--- src/rtl/branch_target_buffer_pkg.sv ---
// Shared definitions for the branch target buffer and the EX-stage
// predictor update logic: 2-bit counter encodings, entry field widths
// and the per-lookup record carried down the pipeline.
package branch_target_buffer_pkg;

   localparam int PC_W      = 32;
   localparam int BHT_W     = 2;
   localparam int IDX_W_DEF = 5;

   // Saturating counter states; bit 1 is the taken/not-taken decision.
   typedef enum logic [BHT_W-1:0] {
      BHT_SNT = 2'b00,
      BHT_WNT = 2'b01,
      BHT_WT  = 2'b10,
      BHT_ST  = 2'b11
   } bht_e;

   // Lookup result travelling IF -> ID -> EX.
   typedef struct packed {
      logic             hit;
      logic             pred_taken;
      logic [BHT_W-1:0] bht;
   } bt_lookup_t;

endpackage

--- src/rtl/branch_target_buffer_if.sv ---
// Fetch/lookup, pipeline-control and EX write-back signals of the BTB.
//   master : pipeline side (drives fetch PC, stalls/flushes, EX update)
//   slave  : BTB side (returns IF prediction and EX-stage lookup record)
interface branch_target_buffer_if;
   import branch_target_buffer_pkg::*;

   logic [PC_W-1:0]  pc_if;
   logic             stall_if_id;
   logic             stall_id_ex;
   logic             flush_id;
   logic             flush_ex;
   logic             pred_taken_if;
   logic [PC_W-1:0]  pred_next_pc_if;
   logic             hit_ex;
   logic             pred_taken_ex;
   logic [BHT_W-1:0] old_bht_ex;
   logic             upd_en_ex;
   logic [PC_W-1:0]  upd_pc_ex;
   logic [BHT_W-1:0] nex_bht_ex;
   logic [PC_W-1:0]  new_pred_ex;

   modport master (
      output pc_if, stall_if_id, stall_id_ex, flush_id, flush_ex,
             upd_en_ex, upd_pc_ex, nex_bht_ex, new_pred_ex,
      input  pred_taken_if, pred_next_pc_if, hit_ex, pred_taken_ex, old_bht_ex
   );

   modport slave (
      input  pc_if, stall_if_id, stall_id_ex, flush_id, flush_ex,
             upd_en_ex, upd_pc_ex, nex_bht_ex, new_pred_ex,
      output pred_taken_if, pred_next_pc_if, hit_ex, pred_taken_ex, old_bht_ex
   );

endinterface

--- src/rtl/branch_target_buffer_pipe_reg.sv ---
// Holding register for one lookup record between pipeline stages.
//   clk, rst : clock, synchronous active-high reset
//   flush    : load an empty record (beats stall)
//   stall    : hold current record
//   d / q    : incoming / held lookup record
module bt_pipe_reg
   import branch_target_buffer_pkg::*;
(
   input  logic       clk,
   input  logic       rst,
   input  logic       flush,
   input  logic       stall,
   input  bt_lookup_t d,
   output bt_lookup_t q
);

   bt_lookup_t q_q, q_d;

   always_comb begin
      q_d = d;
      if (flush)      q_d = '0;
      else if (stall) q_d = q_q;
   end

   always_ff @(posedge clk) begin
      if (rst) q_q <= '0;
      else     q_q <= q_d;
   end

   assign q = q_q;

endmodule

--- src/rtl/branch_target_buffer.sv ---
// Direct-mapped BHT/BTB. Looks up the fetch PC combinationally to give the
// next fetch PC, carries each lookup's {hit, pred_taken, counter} to EX
// through IF/ID and ID/EX registers, and accepts EX write-backs.
//   clk, rst : clock, synchronous active-high reset
//   bus      : slave side of branch_target_buffer_if (fetch, stall/flush,
//              EX-stage lookup record, EX update strobe/PC/counter/target)
module branch_target_buffer
   import branch_target_buffer_pkg::*;
#(
   parameter int IDX_W = IDX_W_DEF,
   parameter int TAG_W = PC_W - IDX_W - 2
) (
   input  logic                   clk,
   input  logic                   rst,
   branch_target_buffer_if.slave  bus
);

   localparam int DEPTH = 1 << IDX_W;

   logic [DEPTH-1:0] valid_q, valid_d;
   logic [TAG_W-1:0] tag_q    [DEPTH];
   logic [TAG_W-1:0] tag_d    [DEPTH];
   logic [PC_W-1:0]  target_q [DEPTH];
   logic [PC_W-1:0]  target_d [DEPTH];
   logic [BHT_W-1:0] bht_q    [DEPTH];
   logic [BHT_W-1:0] bht_d    [DEPTH];

   logic [IDX_W-1:0] lk_idx, upd_idx;
   logic [TAG_W-1:0] lk_tag, upd_tag;
   logic             upd_en;
   logic             lk_hit;
   logic [BHT_W-1:0] lk_bht;
   logic [PC_W-1:0]  lk_target;
   bt_lookup_t       lk_rec, if_id, id_ex;

   logic unused_pc_lsbs;
   assign unused_pc_lsbs = ^{bus.pc_if[1:0], bus.upd_pc_ex[1:0]};

   assign lk_idx  = bus.pc_if[IDX_W+1:2];
   assign lk_tag  = bus.pc_if[PC_W-1:IDX_W+2];
   assign upd_idx = bus.upd_pc_ex[IDX_W+1:2];
   assign upd_tag = bus.upd_pc_ex[PC_W-1:IDX_W+2];
   // A write during reset is dropped, so it must not be forwarded either.
   assign upd_en  = bus.upd_en_ex && !rst;

   // Table write: always allocate/replace, no tag check.
   always_comb begin
      valid_d  = valid_q;
      tag_d    = tag_q;
      target_d = target_q;
      bht_d    = bht_q;
      if (upd_en) begin
         valid_d[upd_idx]  = 1'b1;
         tag_d[upd_idx]    = upd_tag;
         target_d[upd_idx] = bus.new_pred_ex;
         bht_d[upd_idx]    = bus.nex_bht_ex;
      end
   end

   always_ff @(posedge clk) begin
      if (rst) begin
         valid_q <= '0;
         for (int i = 0; i < DEPTH; i++) begin
            tag_q[i]    <= '0;
            target_q[i] <= '0;
            bht_q[i]    <= BHT_SNT;
         end
      end else begin
         valid_q  <= valid_d;
         tag_q    <= tag_d;
         target_q <= target_d;
         bht_q    <= bht_d;
      end
   end

   // Lookup. A same-cycle write to the fetched index overrides the stored
   // entry: it is the value the table will hold next, so its tag decides.
   always_comb begin
      lk_hit    = valid_q[lk_idx] && (tag_q[lk_idx] == lk_tag);
      lk_bht    = bht_q[lk_idx];
      lk_target = target_q[lk_idx];
      if (upd_en && (upd_idx == lk_idx)) begin
         lk_hit    = (upd_tag == lk_tag);
         lk_bht    = bus.nex_bht_ex;
         lk_target = bus.new_pred_ex;
      end
   end

   always_comb begin
      lk_rec.hit        = lk_hit;
      lk_rec.pred_taken = lk_hit && lk_bht[1];
      lk_rec.bht        = lk_hit ? lk_bht : BHT_SNT;
   end

   assign bus.pred_taken_if   = lk_rec.pred_taken;
   assign bus.pred_next_pc_if = lk_rec.pred_taken ? lk_target
                                                  : bus.pc_if + 32'd4;

   bt_pipe_reg u_if_id (
      .clk   (clk),
      .rst   (rst),
      .flush (bus.flush_id),
      .stall (bus.stall_if_id),
      .d     (lk_rec),
      .q     (if_id)
   );

   bt_pipe_reg u_id_ex (
      .clk   (clk),
      .rst   (rst),
      .flush (bus.flush_ex),
      .stall (bus.stall_id_ex),
      .d     (if_id),
      .q     (id_ex)
   );

   assign bus.hit_ex        = id_ex.hit;
   assign bus.pred_taken_ex = id_ex.pred_taken;
   assign bus.old_bht_ex    = id_ex.bht;

endmodule

--- src/flat_wrapper.sv ---
// flat-port wrapper written by rule: the top's interface ports become plain ports
module branch_target_buffer_flat import branch_target_buffer_pkg::*;
#(
   parameter int IDX_W = IDX_W_DEF,
   parameter int TAG_W = PC_W - IDX_W - 2
)
  (clk, rst, bus_pc_if, bus_stall_if_id, bus_stall_id_ex, bus_flush_id, bus_flush_ex, bus_upd_en_ex, bus_upd_pc_ex, bus_nex_bht_ex, bus_new_pred_ex, bus_pred_taken_if, bus_pred_next_pc_if, bus_hit_ex, bus_pred_taken_ex, bus_old_bht_ex);
  branch_target_buffer_if bus_i ();
  input  logic clk;
  input  logic rst;
  input wire logic [$bits(bus_i.pc_if)-1:0] bus_pc_if;
  input wire logic [$bits(bus_i.stall_if_id)-1:0] bus_stall_if_id;
  input wire logic [$bits(bus_i.stall_id_ex)-1:0] bus_stall_id_ex;
  input wire logic [$bits(bus_i.flush_id)-1:0] bus_flush_id;
  input wire logic [$bits(bus_i.flush_ex)-1:0] bus_flush_ex;
  input wire logic [$bits(bus_i.upd_en_ex)-1:0] bus_upd_en_ex;
  input wire logic [$bits(bus_i.upd_pc_ex)-1:0] bus_upd_pc_ex;
  input wire logic [$bits(bus_i.nex_bht_ex)-1:0] bus_nex_bht_ex;
  input wire logic [$bits(bus_i.new_pred_ex)-1:0] bus_new_pred_ex;
  output wire logic [$bits(bus_i.pred_taken_if)-1:0] bus_pred_taken_if;
  output wire logic [$bits(bus_i.pred_next_pc_if)-1:0] bus_pred_next_pc_if;
  output wire logic [$bits(bus_i.hit_ex)-1:0] bus_hit_ex;
  output wire logic [$bits(bus_i.pred_taken_ex)-1:0] bus_pred_taken_ex;
  output wire logic [$bits(bus_i.old_bht_ex)-1:0] bus_old_bht_ex;
  assign bus_i.pc_if = bus_pc_if;
  assign bus_i.stall_if_id = bus_stall_if_id;
  assign bus_i.stall_id_ex = bus_stall_id_ex;
  assign bus_i.flush_id = bus_flush_id;
  assign bus_i.flush_ex = bus_flush_ex;
  assign bus_i.upd_en_ex = bus_upd_en_ex;
  assign bus_i.upd_pc_ex = bus_upd_pc_ex;
  assign bus_i.nex_bht_ex = bus_nex_bht_ex;
  assign bus_i.new_pred_ex = bus_new_pred_ex;
  assign bus_pred_taken_if = bus_i.pred_taken_if;
  assign bus_pred_next_pc_if = bus_i.pred_next_pc_if;
  assign bus_hit_ex = bus_i.hit_ex;
  assign bus_pred_taken_ex = bus_i.pred_taken_ex;
  assign bus_old_bht_ex = bus_i.old_bht_ex;
  branch_target_buffer #(.IDX_W(IDX_W), .TAG_W(TAG_W)) u_core (.clk(clk), .rst(rst), .bus(bus_i));
endmodule
--- config.mk ---
export PLATFORM = asap7
export DESIGN_NAME = branch_target_buffer_flat
export DESIGN_NICKNAME = d
export VERILOG_FILES = /design/src/rtl/branch_target_buffer_pkg.sv /design/src/rtl/branch_target_buffer_if.sv /design/src/rtl/branch_target_buffer_pipe_reg.sv /design/src/rtl/branch_target_buffer.sv /design/src/flat_wrapper.sv
export SDC_FILE = /design/constraint.sdc
export NUM_CORES = 2
export LEC_CHECK = 0
export ABC_AREA = 1
export BUFFER_PORTS_ARGS = -buffer_cell BUFx2_ASAP7_75t_R
export CAP_MARGIN = 0
export CORE_MARGIN = 1
export CORE_UTILIZATION = 30
export CORNER = TC
export DETAILED_ROUTE_END_ITERATION = 7
export GPL_TIMING_DRIVEN = 0
export PLACE_DENSITY_LB_ADDON = 0.08
export SLEW_MARGIN = 0
export SYNTH_ARGS = -nofsm -noshare
export SYNTH_HDL_FRONTEND = slang
export SYNTH_SLANG_ARGS = --single-unit
--- constraint.sdc ---
# times in ps, capacitances in fF
create_clock -name clk -period 804 [get_ports clk]
set_clock_uncertainty 20 [all_clocks]
set_input_delay 40.2 -clock clk [delete_from_list [all_inputs] [get_ports clk]]
set_output_delay 40.2 -clock clk [all_outputs]
set_load 2 [all_outputs]
; Yosys cells after proc, flatten, opt, wreduce, memory -nomap -nowiden
; Cells that the tools add are included.
[word_totals]
reg_bits = 1928
in_bits = 105
out_inout_bits = 37
wordCells = 152
[op_classes]
n_addsub = 1
n_lt_le_gt_ge = 6
n_eq_ne = 3
n_mux = 27
bitwise_logic = 3
reduce_logical = 9
[op_table]
columns = operator, n
row1 = bitwise mux 1024 bit, 1
row2 = bitwise mux 800 bit, 1
row3 = binary-select mux 32 bit (select 5 bit), 1
row4 = demux 32 bit (select 5 bit), 1
row5 = two-way mux 32 bit, 5
row6 = binary-select mux 25 bit (select 5 bit), 1
row7 = demux 25 bit (select 5 bit), 1
row8 = two-way mux 25 bit, 3
row9 = bitwise mux 64 bit, 1
row10 = equality test 25 bit, 2
row11 = "adder 32 x 3 -> 32 bit, second input constant", 1
row12 = bitwise OR 32 bit, 1
row13 = "greater-or-equal comparator 6 bit, second input constant", 2
row14 = "less-than comparator 5 x 6 -> 1 bit, second input constant", 2
row15 = inverter 5 -> 6 bit, 2
row16 = binary-select mux 2 bit (select 5 bit), 1
row17 = demux 2 bit (select 5 bit), 1
row18 = two-way mux 2 bit, 5
row19 = logical AND 1 bit, 6
row20 = "less-than comparator 6 x 1 -> 1 bit, second input constant", 1
row21 = binary-select mux 1 bit (select 5 bit), 1
row22 = demux 1 bit (select 5 bit), 1
row23 = equality test 5 bit, 1
row24 = "greater-or-equal comparator 5 x 1 -> 1 bit, second input constant", 1
row25 = other kinds (3), 6

; Longest topological paths before layout
[logic_depth]
word_depth = 9
ltp_mapped = 21

; Hierarchy
; A second synthesis with hierarchy kept.
[unflattened]
cells_unflattened = 11746
hier_area_um2 = 1487.320
[by_module_without_submodules]
columns = module, n_inst, cells_each, area_per_inst_um2, seq_area_each_um2
row1 = branch_target_buffer, 1, 11698, 1481.547, 559.872
row2 = bt_pipe_reg, 2, 24, 2.887, 1.166

; Worst setup path after synthesis
; Ideal clock, no wire load.
[synth_path]
kind = in2out
start = in bus_pc_if[2]
end = out bus_pred_next_pc_if[12]
t_arrival_ps = 405.2
required_ps = 743.8
path_slack_ps = 338.6
stages = 18
path_buffers = 4
cell_sequence = BUFx6f > BUFx6f > BUFx2 > AOI21x1 > OAI21x1 > NAND2x1 > NOR2x1 > OAI21x1 > NOR2x1 > OR3x1 > NAND3x1 > NOR2x1 > INVx1 > NOR2x1 > AOI21x1 > BUFx6f > OAI21x1 > NAND2x1
[synth_via]
elab_chain_len = 9
elab_cells_between_ends = 22
[synth_rtl]
columns = element, line_no
row1 = "start, declared", flat_wrapper.sv:11  ; input wire logic [$bits(bus_i.pc_if)-1:0] bus_pc_if;
row2 = inverter 5 -> 6 bit (not written as such), "branch_target_buffer.sv:79, branch_target_buffer.sv:80, branch_target_buffer.sv:81"
row3 = binary-select mux 25 bit (select 5 bit), branch_target_buffer.sv:79  ; lk_hit = valid_q[lk_idx] && (tag_q[lk_idx] == lk_tag);
row4 = two-way mux 25 bit (not written as such) (2 in series), branch_target_buffer.sv:79
row5 = equality test 25 bit, branch_target_buffer.sv:79
row6 = logical AND 1 bit, branch_target_buffer.sv:79
row7 = two-way mux 1 bit, branch_target_buffer.sv:82  ; if (upd_en && (upd_idx == lk_idx)) begin
row8 = logical AND 1 bit, branch_target_buffer.sv:91  ; lk_rec.pred_taken = lk_hit && lk_bht[1];
row9 = two-way mux 32 bit (*), branch_target_buffer.sv:96  ; assign bus.pred_next_pc_if = lk_rec.pred_taken ? lk_target
row10 = "end, declared", flat_wrapper.sv:21  ; output wire logic [$bits(bus_i.pred_next_pc_if)-1:0] bus_pred_next_pc_if;
; Every way passes the cells marked *; elsewhere a longest branch is shown, timed or not. The select of a mux whose other input is x is not followed.

; Worst setup path after layout
[layout_path]
start = in bus_pc_if[2]
end = out bus_pred_next_pc_if[6]
; The elaborated chain is that of the path after synthesis.

==> results by group <==
Clock tree
  • CTS tree: built
  • Post-CTS setup buffers: 0
  • Clk slew on worst S/H paths: approximately 17 ps
  • Clk Latency, worst-skew pair: around 140 ps
  • # H-tree levels: 3
  • Clock Path Buffers: 4
  • CTS Root Cell: BUFx16f
  • Clock Sinks: 1926
  • TritonCTS buffer count: 119

Power
  • Switch Pwr: between 1.5 and 2 mW
  • Switching share of total power: between 20 and 30%
  • Pwr Total: 6.85 mW
  • Clock share of power: a little over two fifths
  • PD cells: between 4000 and 5000 nW/um^2
  • VDD IR max: about 3.3 mV
  • Leakage Power: about 1500 nW
  • Pint: between 4 and 5 mW
  • Seq pwr share: between 40% and 50%
  • Gate power share: between 15 and 20%

Worst setup path
  • Worst path cell trace: BUFx6f -> BUFx6f -> BUFx6f -> BUFx6f -> BUFx3 -> BUFx2 -> BUFx2 -> BUFx3 -> OA211x2 -> OAI21x1 -> AND3x1 -> OAI22x1 -> NAND3x1 -> NAND2x1 -> BUFx2
  • Critical path's top delay family: buffers and inverters
  • CP endpoint kind: primary output
  • Critical Path Max Stage Delay: around 66 ps
  • Setup crit start kind: primary input
  • Worst Path Arrival: between 700 and 800 ps
  • Worst setup path class: in2out
  • CP max FO: 10
  • CP dominant cell by count: BUFx6f
  • WP buf/inv: 9
  • Slowest-stage cell, CP: BUFx2
  • Crit path required time: between 700 and 800 ps

Placed design
  • Pre-CTS setup slack: -57.8 ps
  • Routability-driven placement congestion ratio: ~0.72
  • DP Wirelength: 71000 um
  • Port buffer count: 90

Run status
  • Failing checks: setup timing
  • Status: complete, but fails checks

Logic synthesis
  • Post-Synthesis Cells: ~12000
  • Top-count cell post-synth: DFFHQNx1
  • Seq/Total Area, Yosys: 38.1%
  • Commonest cells post-synth: 1926 x DFFHQNx1, 1644 x OA21x2, 1579 x AOI21x1
  • Synth async-reset ratio: 0%
  • Synth Flop Type: DFFHQNx1
  • Synth area leader: DFFHQNx1
  • Synthesis Warnings: 1
  • Yosys top cell area share: 38.1%
  • Synth top area cells: DFFHQNx1 38%, AOI21x1 12%, OA21x2 11%
  • Synth Net Count: around 12000
  • Mean Syn Cell Area: roughly 0.13 um^2
  • Synthesized area: around 1500 um^2
  • FF+latch count, synth: ~1900
  • Yosys cell types: 39

Global route
  • Pin count of the biggest net entering global routing: 22
  • Global route overflow: 0
  • First-pass GRT wire length: about 120000 um
  • Vias in the first global route: a little over 100k
  • GRT Total Usage: 21.3%

STA
  • Max Transition Viols Final: 0
  • Fin worst setup slack: -22.4 ps
  • RSZ-0062 raised after global routing: no
  • Final hold vios: 0
  • # setup viols final: 6
  • TNS Setup: -60.1 ps
  • Final worst path period share: 103%
  • Time the worst path needs with I/O delays and setup: 826 ps
  • Max-Slew Margin vs Limit: between 10% and 20%
  • F_max: around 1200 MHz
  • Slew @ Worst Pin: 281 ps

Die
  • Initial core utilization: a little under a third
  • I/O Pins: around 140
  • Row cnt: roughly 260
  • DIE AREA: 5200 um^2
  • Die Y: about 70 um
  • Core ar.: around 4900 um^2
  • Die width: 72.1 um

Final layout
  • Share of layout cells above drive strength 1: about 34%
  • Area delta synth->final: 8.09%
  • Final core occ: around 33%
  • Diodes inserted: 0
  • Post-layout nets: 12300

Drt
  • Post-DRT Antenna Nets: 0
  • DRC marker count from the first detailed-route iteration: ~2800
  • DRT Pass-1 Iters: 6
  • Drt drc: 0
  • DR top layer: M7
  • Final Routed Wirelength: 97100 um
  • WL M2: ~33000 um
  • Routed length per placed instance: roughly 7.4 um
  • Vias: 141000
  • WL M3: ~42000 um
  • Vias/cell: approximately 11
  • M4 Routed Length: around 19000 um

Min path
  • HP Class: in2reg

Flow run
  • Max_cap viols: 0
final timing paths:
kind / slack, ps / start / to / cells after the start
max: -22 / bus_pc_if[2] / bus_pred_next_pc_if[6] / 15
min: 23 / bus_new_pred_ex[29] / u_core.target_q[893]$_SDFFE_PP0P_ / 6
max reg2reg: 262 / u_core.tag_q[598]$_SDFFE_PP0P_ / u_core.u_if_id.q[3]$_SDFFE_PP0N_ / 16
min reg2reg: 32 / u_core.target_q[396]$_SDFFE_PP0P_ / u_core.target_q[396]$_SDFFE_PP0P_ / 1
repair_timing:
action	CTS	global route
setup endpoints to repair	9	9
hold buffers	336	0
hold endpoints to repair	1070	0
resized for setup	2	7
per-stage QoR:
| step | area (um^2) | cells | hold slack, ps |
|---|---|---|---|
| 6_report | 1590 | 13100 | 22.9 |
| 5_1_grt | 1590 | 13100 | 17.2 |
| 3_3_place_gp | 1500 | 12500 | 31.5 |
| 2_1_floorplan | 1470 | 11700 | 29.4 |
| 4_1_cts | 1590 | 13100 | 0.364 |
| 3_5_place_dp | 1500 | 12500 | 32.1 |
power groups by stage:
stage | Clock (mW) | Combinational (mW) | Sequential, mW
after floorplan | 0 | 0.587 | 2.98
after global placement | 0 | 0.955 | 2.99
after detailed placement | 0 | 0.954 | 2.99
after CTS | 2.88 | 0.987 | 2.89
after global routing | 2.96 | 1.02 | 2.88
final | 2.92 | 1.04 | 2.89
layout make-up:
cell class / instances / area [um^2]
Fill cell: 23200 / 3300
Multi-Input combinational cell: 7279 / 765
Sequential cell: 1926 / 562
Buffer: 1201 / 93.0
Clock buffer: 192 / 62.6
Inverter: 1256 / 55.1
Timing Repair Buffer: 426 / 31.1
Tap cell: 779 / 22.7
Clock inverter: 25 / 2.71
metal layers:
layer  GRT usage, %  vias to the layer above
M5             4.90                      139
M7                0                        -
M6           0.0964                        6
M4             17.5                     2269
M2             43.4                    82700
M1                -                    40500
M3             39.2                    15700
sequential cells by signal (all words and copies together), names as in the netlist:
| signal | count |
|---|---|
| u_core.bht_q | 64 |
| u_core.tag_q | 800 |
| u_core.target_q | 1024 |
| u_core.u_id_ex.q | 3 |
| u_core.u_if_id.q | 3 |
| u_core.valid_q | 32 |
placed cells by master (no fill, tap or decap), drive strengths merged, types with 17 or more instances in the layout:
cell	Yosys	final
DFFHQN	1926	1926
OAI21	599	599
OR3	69	69
OR2	17	17
OAI22	27	27
AND3	62	62
BUF	1203	1819
INV	1256	1279
NOR2	386	386
AO22	18	18
OA21	1644	1644
XOR2	36	36
NAND3	62	62
OA211	448	448
AO21	1066	1066
AND2	127	127
AO32	28	28
AO221	148	148
NAND2	847	847
AOI21	1579	1579
AOI221	31	31
worst min-delay path, delay by kind of cell:
kind / cells / cell delay (ps)
AOI/OAI and AO/OA: 2 / 38
buffers and inverters: 4 / 108
cells by family after synthesis:
| logic type | after synthesis | share of synthesized area, % |
|---|---|---|
| buffers and inverters | 2459 | 10.0 |
| DFF | 1926 | 38.1 |
| and+or+nand+nor | 1615 | 10.0 |
| xor gates and xnor gates | 49 | 0.533 |
| AOI/OAI and AO/OA | 5615 | 41.3 |
No activity file was read; power rests on OpenSTA's default activity.
